File: src/rtl/fp_pkg.sv
// Shared widths and beat type for the float normalisation datapath.
// Latency: n/a (types and constants only).
// Backpressure: n/a.
package fp_pkg;

    localparam int MW       = 24;   // mantissa width, hidden bit included
    localparam int EW       = 8;    // biased exponent width
    localparam int LZW      = 5;    // leading-zero count width, holds 0..MW
    localparam int EXP_BIAS = 127;

    typedef struct packed {
        logic [MW-1:0] mant;
        logic [EW-1:0] exp;
        logic          zero;
        logic          uf;
    } norm_beat_t;

endpackage

File: src/rtl/fp_lshift.sv
// Barrel left shifter, one mux level per shift-amount bit, zero fill.
// Latency: combinational.
// Backpressure: none (no handshake).
module fp_lshift #(
    parameter int MW  = 24,
    parameter int LZW = 5
) (
    input  logic [MW-1:0]  din,
    input  logic [LZW-1:0] sh,
    output logic [MW-1:0]  dout
);

    logic [MW-1:0] lvl [0:LZW];

    assign lvl[0] = din;

    // Level i shifts by 2**i when bit i of the amount is set; bits past MW fall off.
    for (genvar i = 0; i < LZW; i++) begin : g_lvl
        assign lvl[i+1] = sh[i] ? (lvl[i] << (2**i)) : lvl[i];
    end

    assign dout = lvl[LZW];

endmodule

File: src/rtl/fp_norm_shift.sv
// Normalise mantissa using upstream leading-zero count; clamp to subnormal on exponent underflow.
// Latency: 2 cycles from presenting a beat to out_valid, 1 beat/cycle sustained.
// Backpressure: 2-entry pipeline; in_ready = S1 can advance, combinational on out_ready only.
module fp_norm_shift
    import fp_pkg::*;
(
    input  logic           clk,
    input  logic           rst_n,
    input  logic           in_valid,
    output logic           in_ready,
    input  logic [MW-1:0]  in_mant,
    input  logic [EW-1:0]  in_exp,
    input  logic [LZW-1:0] in_lz,
    output logic           out_valid,
    input  logic           out_ready,
    output logic [MW-1:0]  out_mant,
    output logic [EW-1:0]  out_exp,
    output logic           out_zero,
    output logic           out_uf
);

    logic           s1_v, s2_v;
    logic           s1_adv, s2_adv;
    norm_beat_t     s1_d, s1_q, s2_d, s2_q;
    logic [LZW-1:0] sh_d, s1_sh;
    logic [EW:0]    e_ext, n_ext;
    logic [MW-1:0]  shifted;

    assign s2_adv   = ~s2_v | out_ready;
    assign s1_adv   = ~s1_v | s2_adv;
    assign in_ready = s1_adv;

    // Shift decision: normalise fully if the exponent allows, otherwise stop at exponent 0.
    always_comb begin
        e_ext     = {1'b0, in_exp};
        n_ext     = {{(EW+1-LZW){1'b0}}, in_lz};
        s1_d.mant = in_mant;
        s1_d.exp  = '0;
        s1_d.zero = 1'b0;
        s1_d.uf   = 1'b0;
        sh_d      = '0;
        if (in_lz == LZW'(MW)) begin
            s1_d.zero = 1'b1;
        end else if (e_ext > n_ext) begin
            sh_d     = in_lz;
            s1_d.exp = in_exp - EW'(in_lz);
        end else if (in_exp != '0) begin
            // e <= n < MW here, so e-1 always fits the shift field
            sh_d    = LZW'(in_exp - EW'(1));
            s1_d.uf = 1'b1;
        end else begin
            s1_d.uf = 1'b1;
        end
    end

    fp_lshift #(.MW(MW), .LZW(LZW)) u_lshift (
        .din  (s1_q.mant),
        .sh   (s1_sh),
        .dout (shifted)
    );

    // S2 input: shifted mantissa, decision results carried through.
    always_comb begin
        s2_d      = s1_q;
        s2_d.mant = shifted;
    end

    // S1 register: loads whenever it can advance; valid follows in_valid.
    always_ff @(posedge clk or negedge rst_n) begin
        if (!rst_n) begin
            s1_v  <= 1'b0;
            s1_q  <= '0;
            s1_sh <= '0;
        end else if (s1_adv) begin
            s1_v <= in_valid;
            if (in_valid) begin
                s1_q  <= s1_d;
                s1_sh <= sh_d;
            end
        end
    end

    // S2 register: holds while downstream stalls a valid beat.
    always_ff @(posedge clk or negedge rst_n) begin
        if (!rst_n) begin
            s2_v <= 1'b0;
            s2_q <= '0;
        end else if (s2_adv) begin
            s2_v <= s1_v;
            if (s1_v) begin
                s2_q <= s2_d;
            end
        end
    end

    assign out_valid = s2_v;
    assign out_mant  = s2_q.mant;
    assign out_exp   = s2_q.exp;
    assign out_zero  = s2_q.zero;
    assign out_uf    = s2_q.uf;

endmodule

File: config.mk
export PLATFORM = asap7
export DESIGN_NAME = fp_norm_shift
export DESIGN_NICKNAME = d
export VERILOG_FILES = /design/src/rtl/fp_pkg.sv /design/src/rtl/fp_lshift.sv /design/src/rtl/fp_norm_shift.sv
export SDC_FILE = /design/constraint.sdc
export NUM_CORES = 1
export LEC_CHECK = 0
export BUFFER_PORTS_ARGS = -buffer_cell BUFx4_ASAP7_75t_R
export CORE_ASPECT_RATIO = 1.25
export CORE_UTILIZATION = 30
export CORNER = BC
export CTS_BUF_LIST = BUFx4_ASAP7_75t_R BUFx8_ASAP7_75t_R BUFx16f_ASAP7_75t_R
export CTS_CLUSTER_DIAMETER = 30
export CTS_CLUSTER_SIZE = 14
export DETAILED_ROUTE_END_ITERATION = 8
export SETUP_SLACK_MARGIN = 40.0
export SLEW_MARGIN = 40
export SYNTH_ARGS = -nofsm -noshare
export SYNTH_HDL_FRONTEND = slang
export SYNTH_HIERARCHICAL = 1
export SYNTH_MINIMUM_KEEP_SIZE = 0
export SYNTH_SLANG_ARGS = --single-unit
File: constraint.sdc
# times in ps, capacitances in fF
create_clock -name clk -period 200 [get_ports clk]
set_clock_uncertainty 15 [all_clocks]
set_input_delay 30 -clock clk [delete_from_list [all_inputs] [get_ports clk]]
set_output_delay 30 -clock clk [all_outputs]
set_load 0.5 [all_outputs]
* Word level (Yosys, flattened, before mapping)
Index checks and enable logic that the tools add are counted.
Storage, ports and cells: bits of input ports 41, flip-flop bits (word level) 75, output and inout bits 36, logic and storage cells 35
Cells by class: add/subtract/negate cells 2, multiplexer cells 13, bitwise gates (word level) 4, order comparisons 1, equal/unequal tests 1, reductions and logical operators 3
Operators by type and width (number):
- $mux W24 | 5
- $mux W8 | 2
- $mux W5 | 3
- $gt A8 B5 Y1 | 1
- $reduce_bool A8 Y1 | 1
- $sub A8 B5 Y8 | 1
- $eq A5 B5 Y1 const B | 1
- $sub A5 B1 Y5 const B | 1
- $reduce_and A2 Y1 | 2
- $mux W1 | 3
- $not A1 Y1 | 2
- $or A1 B1 Y1 | 2

* Longest topological paths before layout
Gate-level depths: netlist (run 1).
word-level depth 5, gate-level depth with buffers 10, gate-level depth less buffers 8

* Cells and area by module
The synthesis (run 1) kept the hierarchy.
Modules (own cells, without submodules):
- fp_norm_shift | times used 1, sequential area each 28.431 µm², cells each 376, area each 54.646 µm²
- fp_lshift | times used 1, sequential area each 0.000 µm², cells each 190, area each 20.995 µm²

* Least setup slack after synthesis (run 1)
Ideal clock, no wire load.
path kind reg-to-reg, start register s1_sh[1], end register s2_q (netlist bit out_mant[11]), library setup time 5.4 ps, buffers on the path 2, path slack -20.7 ps, required time 179.6 ps, arrival time 200.3 ps, cell stages (with the launch flop) 11, path through DFFASRHQNx1 -> INVx1 -> BUFx12f -> INVx8 -> BUFx12f -> AOI21x1 -> AOI211x1 -> OR2x2 -> OA211x2 -> AND2x2 -> AO21x1
On the way: longest elaborated chain between the ends 4
RTL lines:
- from (decl) | line fp_norm_shift.sv:25 | logic [LZW-1:0] sh_d, s1_sh;
- from (signal assigned) | line fp_norm_shift.sv:73 | s1_sh <= '0;
- from (signal assigned) | line fp_norm_shift.sv:78 | s1_sh <= sh_d;
- $mux W24 (4 in series) | line fp_lshift.sv:19 | assign lvl[i+1] = sh[i] ? (lvl[i] << (2**i)) : lvl[i];
- net shifted[11] | line fp_norm_shift.sv:27 | logic [MW-1:0] shifted;
- to (signal assigned) | line fp_norm_shift.sv:87 | s2_q <= '0;
- to (signal assigned) | line fp_norm_shift.sv:91 | s2_q <= s2_d;
- to (decl) | line fp_norm_shift.sv:24 | norm_beat_t s1_d, s1_q, s2_d, s2_q;
The timed path passes the listed nets, and every way through them passes these cells. A chain may end at the register's enable or synchronous reset.

* Worst setup path after layout (run 1)
start register s1_sh[1], end register s2_q (netlist bit out_mant[19])
Same word-level chain as after synthesis.

==> results.toml, run 1 <==
[clock_tree]
cts_sinks = 75
cts-htree-levels = 3
cts_max_path_buffers = 2
clock_latency_ps = 49
root_buffer = "BUFx4"
cts_tree = "built"
path_clk_slew_ps = 19
cts_buffers = 9

[logic_synthesis]
yosysUniqueCellTypes = 47
seq_area_frac_synth_pct = 37.6
syn-cell-area_um2 = 75.6
async_flop_share_pct = 100
yosys_register_bits = 75
synth_xor_area_share_pct = 2.35
synth_ff_type = "DFFASRHQNx1"
syn-instance-count = 566
synthSimpleGateAreaFrac_pct = 19.7
avgSynthCellArea_um2 = 0.134
synthAdderAreaFrac_pct = 0.887
synth_compound_area_share_pct = 28.3
ys_warn_count = 33
synth_comb_area_leader = "compound AO/OA/AOI/OAI gates"

[global_routing]
grt_pass1_vias = 5667
grt_start_max_net_pins = 43
grt_first_pass_wirelength_um = 2810
globalRouteTotalUtil_pct = 6.79
gr-total-overflow = 0

[place]
hpwlAfterDp_um = 1330
port_buffers = 76
detailedPlace.worstSlack_ps = -36.2
gp_congestion = 0.542

[drt]
viasPerCell = 6.13
drt_iter0_drc = 131
drt-total-wl_um = 1750
dr_total_vias = 6071
remaining_drc_errors = 0
dr.pass1.iters = 4
avgRoutedWirePerCell_um = 1.77
ant_nets = 0

[final_layout]
drive_gt1_share_pct = 49.0
fin_nets = 899
final_common_cell = "BUFx3"
most-common-layout-cells = "BUFx3 (106), DFFASRHQNx1 (75), TIEHIx1 (75)"
n_antenna_cell = 0
area_delta_synth_final_pct = 40.4
finalCoreUtilization_pct = 42.8
fill_cells = 1275

[sta]
timing.final.crit_share_pct = 115
finalCriticalPeriod_ps = 230
drv_slew = 0
setup_tns_ps = -530
hold_viol = 0
setup_viol = 26
rsz0062_at_grt = "true"
worstMarginPinSlew_ps = 153
max_freq_ghz = 4.35
timing.final.ws_setup_ps = -30.0
slew-limit-headroom_pct = 52.3

[run_status]
failed_checks = "negative setup slack"
status = "finished, violations left"

[floorplan]
die_w_um = 16.2
rows = 65
start_util_pct = 30.5
io_pins = 77
die_h_um = 19.8
core-area_um2 = 248
dieArea_um2 = 320

[power]
ir_worst_vdd_uv = 4730
p_total_mw = 2.32
leakage_nw = 60.0
p_per_area_nw_per_um2 = 21900

[setup_path]
slowest_delay_ps = 51
cp-end-kind = "flop"
critPathMaxFanout = 7
reg2reg_depth = 9
arrival_ps = 260
reg2reg_to = "out_mant[19]"
worstPathCellList = "INVx3, BUFx6f, AND2x4, AOI21x1, NAND2x1, AO32x1, AO221x1, OR3x1, OA21x2"
r2r_start = "s1_sh[1]"
path_class = "flop to flop"
critPathSlowestCell = "DFFASRHQNx1"
required_ps = 230
cp-start-kind = "flop"
r2r_slack_ps = -30

[flow_run]
maxCapViolations = 0

[hold_path]
hold_end = "out_valid"
hold_depth = 4
min-delay-start = "out_ready"
hold_path_class = "primary input to flop"
[what timing repair did]
item / 4_1_cts / 5_1_grt
hold buffers: 32 / 0
hold endpoints to repair: 69 / 0
setup buffers: 38 / 15
cloned: 8 / 1
gates resized for setup: 97 / 11
pin swaps: 31 / 12
endpoints found under the setup margin: 109 / 110
[metrics by stage]
| stage | hold WS, ps | area (µm²) | cells |
|---|---|---|---|
| CTS | 0.374 | 104 | 974 |
| floorplan | -1.90 | 80.2 | 640 |
| global placement | 25.8 | 93.9 | 881 |
| finish | 2.07 | 106 | 990 |
| detailed placement | 26.3 | 93.9 | 881 |
| global route | 0.157 | 106 | 990 |
[area by class of cell]
type / instances / area, µm² / area share, %
tie: 75 / 3.28 / 3.09
sequential: 75 / 28.4 / 26.8
multi-input combinational: 360 / 40.4 / 38.1
clock inverter: 2 / 0.146 / 0.137
timing repair inverter: 2 / 0.146 / 0.137
timing repair buffer: 240 / 23.9 / 22.5
inverter: 93 / 4.64 / 4.37
tap: 130 / 3.79 / 3.57
clock buffer: 13 / 1.40 / 1.32
[cells by family (layout without fill, tap and decap cells)]
logic type	count (synthesis)	in the layout
buffers and inverters	130	350
AO/OA/AOI/OAI	180	180
other	1	75
flip-flops	75	75
XOR/XNOR	11	11
AND/OR/NAND/NOR	165	165
adder cells (fa/ha/maj)	4	4
[per-layer routing]
layer,wire [µm],global-route usage (%)
M7,0,0
M6,0,0
M5,53,2.07
M4,107,1.64
M3,916,14.4
M2,676,14.8
[where the power goes]
part	internal [mW]	switching, mW	leakage (nW)
Clock	0.170	0.190	1.16
Sequential	0.618	0.0469	8.53
Combinational	0.725	0.571	50.3
[synth_stat cells, types with 13 or more instances]
cell | instances | area, µm²
OR3x1 | 13 | 1.14
NOR2x1 | 18 | 1.57
AOI21x1 | 26 | 3.03
DFFASRHQNx1 | 75 | 28.4
OA211x2 | 18 | 2.10
AND2x2 | 53 | 4.64
NAND2x1 | 24 | 2.10
AO22x1 | 19 | 2.49
AO21x1 | 52 | 4.55
OA21x2 | 18 | 1.84
AND3x1 | 37 | 3.24
INVx1 | 87 | 3.81
BUFx2 | 19 | 1.39
[state kept, by name (all words and copies together), names as in the netlist]
register,count
s1_q,34
out_valid,1
out_zero,1
out_uf,1
out_exp,8
s1_sh,5
s1_v,1
out_mant,24
[worst max path at each step]
stage	depth (start not counted)	slack (ps)	start	endpoint
finish	9	-30	s1_sh[1]	out_mant[19]
global route	9	-37	s1_sh[1]	out_mant[19]
global placement	9	-35	s1_sh[1]	out_mant[19]
CTS	9	-29	s1_sh[1]	out_mant[19]
floorplan	10	-16	s1_sh[1]	out_mant[11]
detailed placement	9	-36	s1_sh[1]	out_mant[19]
[worst max-delay path, delay by kind of cell, from the launching register on]
family                 cells  cell delay (ps)
buffers and inverters      2               34
flip-flops                 1               51
AO/OA/AOI/OAI              4               81
AND/OR/NAND/NOR            3               44
Power figures use the tool's default switching activity.
==> inputs of run 2 (changes only) <==
--- a/config.mk
+++ b/config.mk
@@ -5,6 +5,7 @@
 export SDC_FILE = /design/constraint.sdc
 export NUM_CORES = 1
 export LEC_CHECK = 0
+export ABC_CLOCK_PERIOD_IN_PS = 200
 export BUFFER_PORTS_ARGS = -buffer_cell BUFx4_ASAP7_75t_R
 export CORE_ASPECT_RATIO = 1.25
 export CORE_UTILIZATION = 30
@@ -14,6 +15,7 @@
 export CTS_CLUSTER_SIZE = 14
 export DETAILED_ROUTE_END_ITERATION = 8
 export SETUP_SLACK_MARGIN = 40.0
+export SKIP_CTS_REPAIR_TIMING = 1
 export SLEW_MARGIN = 40
 export SYNTH_ARGS = -nofsm -noshare
 export SYNTH_HDL_FRONTEND = slang
==> results.toml, run 2 (synthesis gave the netlist of run 1 again) <==
[drt]
wl_m3_um = 889
dr_total_vias = 5942
remaining_drc_errors = 0
dr.pass1.iters = 4
drt_iter0_drc = 113
dr_wl_m4_um = 101
drt-total-wl_um = 1720
avgRoutedWirePerCell_um = 1.78
ant_nets = 0
viasPerCell = 6.13
drt-m2-wl_um = 684

[sta]
max_freq_ghz = 4.30
whs_ps = 3.20
rsz0062_at_grt = "true"
slew-limit-headroom_pct = 73.5
timing.final.crit_share_pct = 116
setup_viol = 24
setup_tns_ps = -575
finalCriticalPeriod_ps = 233
drv_slew = 0
hold_viol = 0
timing.final.ws_setup_ps = -32.5
worstMarginPinSlew_ps = 84.7

[setup_path]
required_ps = 219
r2r_slack_ps = -33
critPathLaunch = "s1_sh[1]"
r2r_start = "s1_sh[1]"
critPathMaxFanout = 8
reg2reg_depth = 10
cp-start-kind = "flop"
cp-end-kind = "flop"
path_class = "flop to flop"
reg2reg_to = "out_mant[21]"
arrival_ps = 252

[final_layout]
area_delta_synth_final_pct = 36.8
fill_cells = 1285
most-common-layout-cells = "BUFx3 (86), INVx1 (76), DFFASRHQNx1 (75), TIEHIx1 (75)"
final_common_cell = "BUFx3"
largest_reg_flops = 34
fin_nets = 878
regArea_um2 = 28.4
multi_input_area_um2 = 39.9
max_flop_register = "s1_q"
n_antenna_cell = 0
drive_gt1_share_pct = 46.4

[floorplan]
dieArea_um2 = 320
rows = 65
core-area_um2 = 248
die_h_um = 19.8
io_pins = 77
die_w_um = 16.2
start_util_pct = 30.5

[power]
ir_worst_vdd_uv = 4660
p_per_area_nw_per_um2 = 21900
leakage_nw = 57.0
p_total_mw = 2.27

[clock_tree]
cts_tree = "built"
cts_sinks = 75
clock_latency_ps = 48
cts_max_path_buffers = 2
cts-htree-levels = 3
cts_buffers = 9
root_buffer = "BUFx4"
path_clk_slew_ps = 17

[place]
port_buffers = 76
hpwlAfterDp_um = 1330
gp_congestion = 0.542

[run_status]
failed_checks = "negative setup slack"
status = "finished, violations left"

[global_routing]
globalRouteTotalUtil_pct = 6.28
grt_first_pass_wirelength_um = 2590
gr-total-overflow = 0
grt_pass1_vias = 5176
grt_start_max_net_pins = 46

[hold_path]
min-delay-start = "in_valid"
hold_end = "s1_v"
hold_path_class = "primary input to flop"
hold_depth = 4

[flow_run]
maxCapViolations = 0
-- run 2: where the power goes --
part	internal [mW]	switching, mW
Clock	0.170	0.190
Sequential	0.618	0.0432
Combinational	0.687	0.561
-- run 2: metrics by stage --
step	util [%]	worst slack [ps]	instance area, µm²	std cells
floorplan	-	-15.7	80.2	640
global placement	37.8	-35.2	93.9	881
detailed placement	37.8	-36.2	93.9	881
CTS	38.5	-42.2	95.5	896
global route	41.7	-38.1	103	969
finish	41.7	-32.5	103	969
-- run 2: worst max-delay path by stage --
| stage | endpoint | slack [ps] |
|---|---|---|
| final | out_mant[21] | -33 |
| after global placement | out_mant[19] | -35 |
| after global routing | out_mant[21] | -38 |
| after CTS | in_ready | -42 |
| after floorplan | out_mant[11] | -16 |
| after detailed placement | out_mant[19] | -36 |
-- run 2: cell type report --
cell class	instances	share of cell area, %
clock inverter	2	0.141
timing repair buffer	218	20.9
multi-input combinational	360	38.6
inverter	93	4.45
clock buffer	13	1.35
timing repair inverter	3	0.225
tie	75	3.17
tap	130	3.66
sequential	75	27.5
-- run 2: routing by layer --
| layer | track usage (%) | vias up | part of all wire (%) |
|---|---|---|---|
| M2 | 13.9 | 3294 | 40 |
| M7 | 0 | - | 0 |
| M1 | - | 2382 | - |
| M3 | 12.8 | 217 | 52 |
| M6 | 0 | 0 | 0 |
| M4 | 1.79 | 49 | 5.9 |
| M5 | 2.18 | 0 | 2.8 |
-- run 2: critical path: stages, from the launching register on --
cell,delay (ps)
DFFASRHQNx1,49
INVx3,14
BUFx6f,19
BUFx6f,15
BUFx6f,12
OA211x2,22
AOI21x1,11
AND3x1,19
AO221x1,15
AND2x2,15
AO21x1,11
==> inputs of run 3 (changes only) <==
--- a/config.mk
+++ b/config.mk
@@ -6,7 +6,6 @@
 export NUM_CORES = 1
 export LEC_CHECK = 0
 export ABC_CLOCK_PERIOD_IN_PS = 200
-export BUFFER_PORTS_ARGS = -buffer_cell BUFx4_ASAP7_75t_R
 export CORE_ASPECT_RATIO = 1.25
 export CORE_UTILIZATION = 30
 export CORNER = BC
@@ -14,6 +13,7 @@
 export CTS_CLUSTER_DIAMETER = 30
 export CTS_CLUSTER_SIZE = 14
 export DETAILED_ROUTE_END_ITERATION = 8
+export DONT_BUFFER_PORTS = 1
 export SETUP_SLACK_MARGIN = 40.0
 export SKIP_CTS_REPAIR_TIMING = 1
 export SLEW_MARGIN = 40
==> results.toml, run 3 (synthesis gave the netlist of run 1 again) <==
[run_status]
status = "finished, violations left"
failed_checks = "negative setup slack"

[drt]
remaining_drc_errors = 0
viasPerCell = 6.32
drt_iter0_drc = 138
drt-total-wl_um = 1760
avgRoutedWirePerCell_um = 1.90
ant_nets = 0
dr_total_vias = 5861
dr.pass1.iters = 4

[clock_tree]
cts_buffers = 9
cts_sinks = 75
path_clk_slew_ps = 18
clock_latency_ps = 49
cts_max_path_buffers = 2
cts_tree = "built"
root_buffer = "BUFx4"
cts-htree-levels = 3

[power]
ir_worst_vdd_uv = 4020
leakage_nw = 51.8
p_per_area_nw_per_um2 = 20800
p_total_mw = 2.04

[setup_path]
arrival_ps = 258
reg2reg_depth = 9
path_class = "flop to flop"
critPathBufInv = 2
reg2reg_to = "out_mant[19]"
slowest_delay_ps = 44
critPathSlowestCell = "DFFASRHQNx1"
worst_path_dominant_cell_family = "compound AO/OA/AOI/OAI gates"
worstPathCellList = "INVx2, BUFx3, NAND2x1, OA211x2, NOR2x1, AO32x1, AO221x1, OR3x1, OA21x2"
critPathMaxFanout = 13
r2r_slack_ps = -28
cp-end-kind = "flop"
cp-start-kind = "flop"
required_ps = 230
r2r_start = "s1_sh[1]"

[floorplan]
die_h_um = 19.8
start_util_pct = 30.5
core-area_um2 = 248
die_w_um = 16.2
io_pins = 77
dieArea_um2 = 320
rows = 65

[hold_path]
min-delay-start = "in_lz[1]"
hold_end = "s1_q[3]"
hold_depth = 4
hold_path_class = "primary input to flop"

[sta]
max_freq_ghz = 4.39
setup_tns_ps = -427
setup_viol = 23
timing.final.crit_share_pct = 114
drv_slew = 0
whs_ps = 2.01
hold_viol = 0
finalCriticalPeriod_ps = 228
worstMarginPinSlew_ps = 107
timing.final.ws_setup_ps = -28.0
rsz0062_at_grt = "true"
slew-limit-headroom_pct = 66.5

[final_layout]
max_flop_register = "s1_q"
drive_gt1_share_pct = 43.6
largest_reg_flops = 34
finalInstanceArea_um2 = 97.9
fin_nets = 837
area_delta_synth_final_pct = 29.5
most-common-layout-cells = "BUFx2 (102), INVx1 (81), DFFASRHQNx1 (75), TIEHIx1 (75), BUFx3 (54)"
final_common_cell = "BUFx2"
n_antenna_cell = 0

[place]
port_buffers = 0
gp_congestion = 0.552
hpwlAfterDp_um = 1290
detailedPlace.worstSlack_ps = -21.9
placed_area_um2 = 85.1

[flow_run]
maxCapViolations = 0

[global_routing]
grt_start_max_net_pins = 76
grt_pass1_vias = 4758
grt_first_pass_wirelength_um = 2520
gr-total-overflow = 0
globalRouteTotalUtil_pct = 6.21
-- run 3: where the power goes --
part / internal, mW / switching, mW / total [mW]
Clock: 0.141 / 0.204 / 0.345
Combinational: 0.519 / 0.517 / 1.04
Sequential: 0.618 / 0.0389 / 0.657
Total: 1.28 / 0.760 / 2.04
-- run 3: how the worst max path moves through the flow --
| stage | start | end | slack, ps | cells after the start |
|---|---|---|---|---|
| 4_1_cts | out_valid | in_ready | -29 | 3 |
| 6_report | s1_sh[1] | out_mant[19] | -28 | 9 |
| 3_3_place_gp | s1_sh[1] | out_mant[11] | -22 | 9 |
| 3_5_place_dp | s1_sh[1] | out_mant[23] | -22 | 9 |
| 5_1_grt | s1_sh[1] | out_mant[19] | -31 | 9 |
| 2_1_floorplan | s1_sh[1] | out_mant[11] | -16 | 10 |
-- run 3: layout make-up --
class,instances,area (µm²)
repair buffers,179,16.0
clock buffers,10,1.09
clock inverters,5,0.350
flip-flops and latches,75,28.4
inverters,93,4.52
fillers,1279,150
repair inverters,1,0.117
tie cells,75,3.28
well taps,130,3.79
multi-input cells,360,40.3
-- run 3: worst register-to-register path: cells and delay by family (launching register included) --
kind,cells,stage delay (ps)
AND/OR/NAND/NOR,3,46
flip-flops,1,44
AO/OA/AOI/OAI,4,84
buffers and inverters,2,36
-- run 3: metal layers --
| metal | track usage (%) | wire length (µm) | part of all wire (%) |
|---|---|---|---|
| M5 | 2.63 | 55 | 3.1 |
| M3 | 11.9 | 909 | 52 |
| M4 | 2.19 | 112 | 6.4 |
| M6 | 0 | 0 | 0 |
| M2 | 13.8 | 685 | 39 |
| M7 | 0 | 0 | 0 |
-- run 3: stage by stage --
stage / util (%) / cells
after floorplan: - / 640
after global placement: 34.3 / 792
after detailed placement: 34.3 / 792
after CTS: 34.9 / 807
after global routing: 39.4 / 928
final: 39.4 / 928
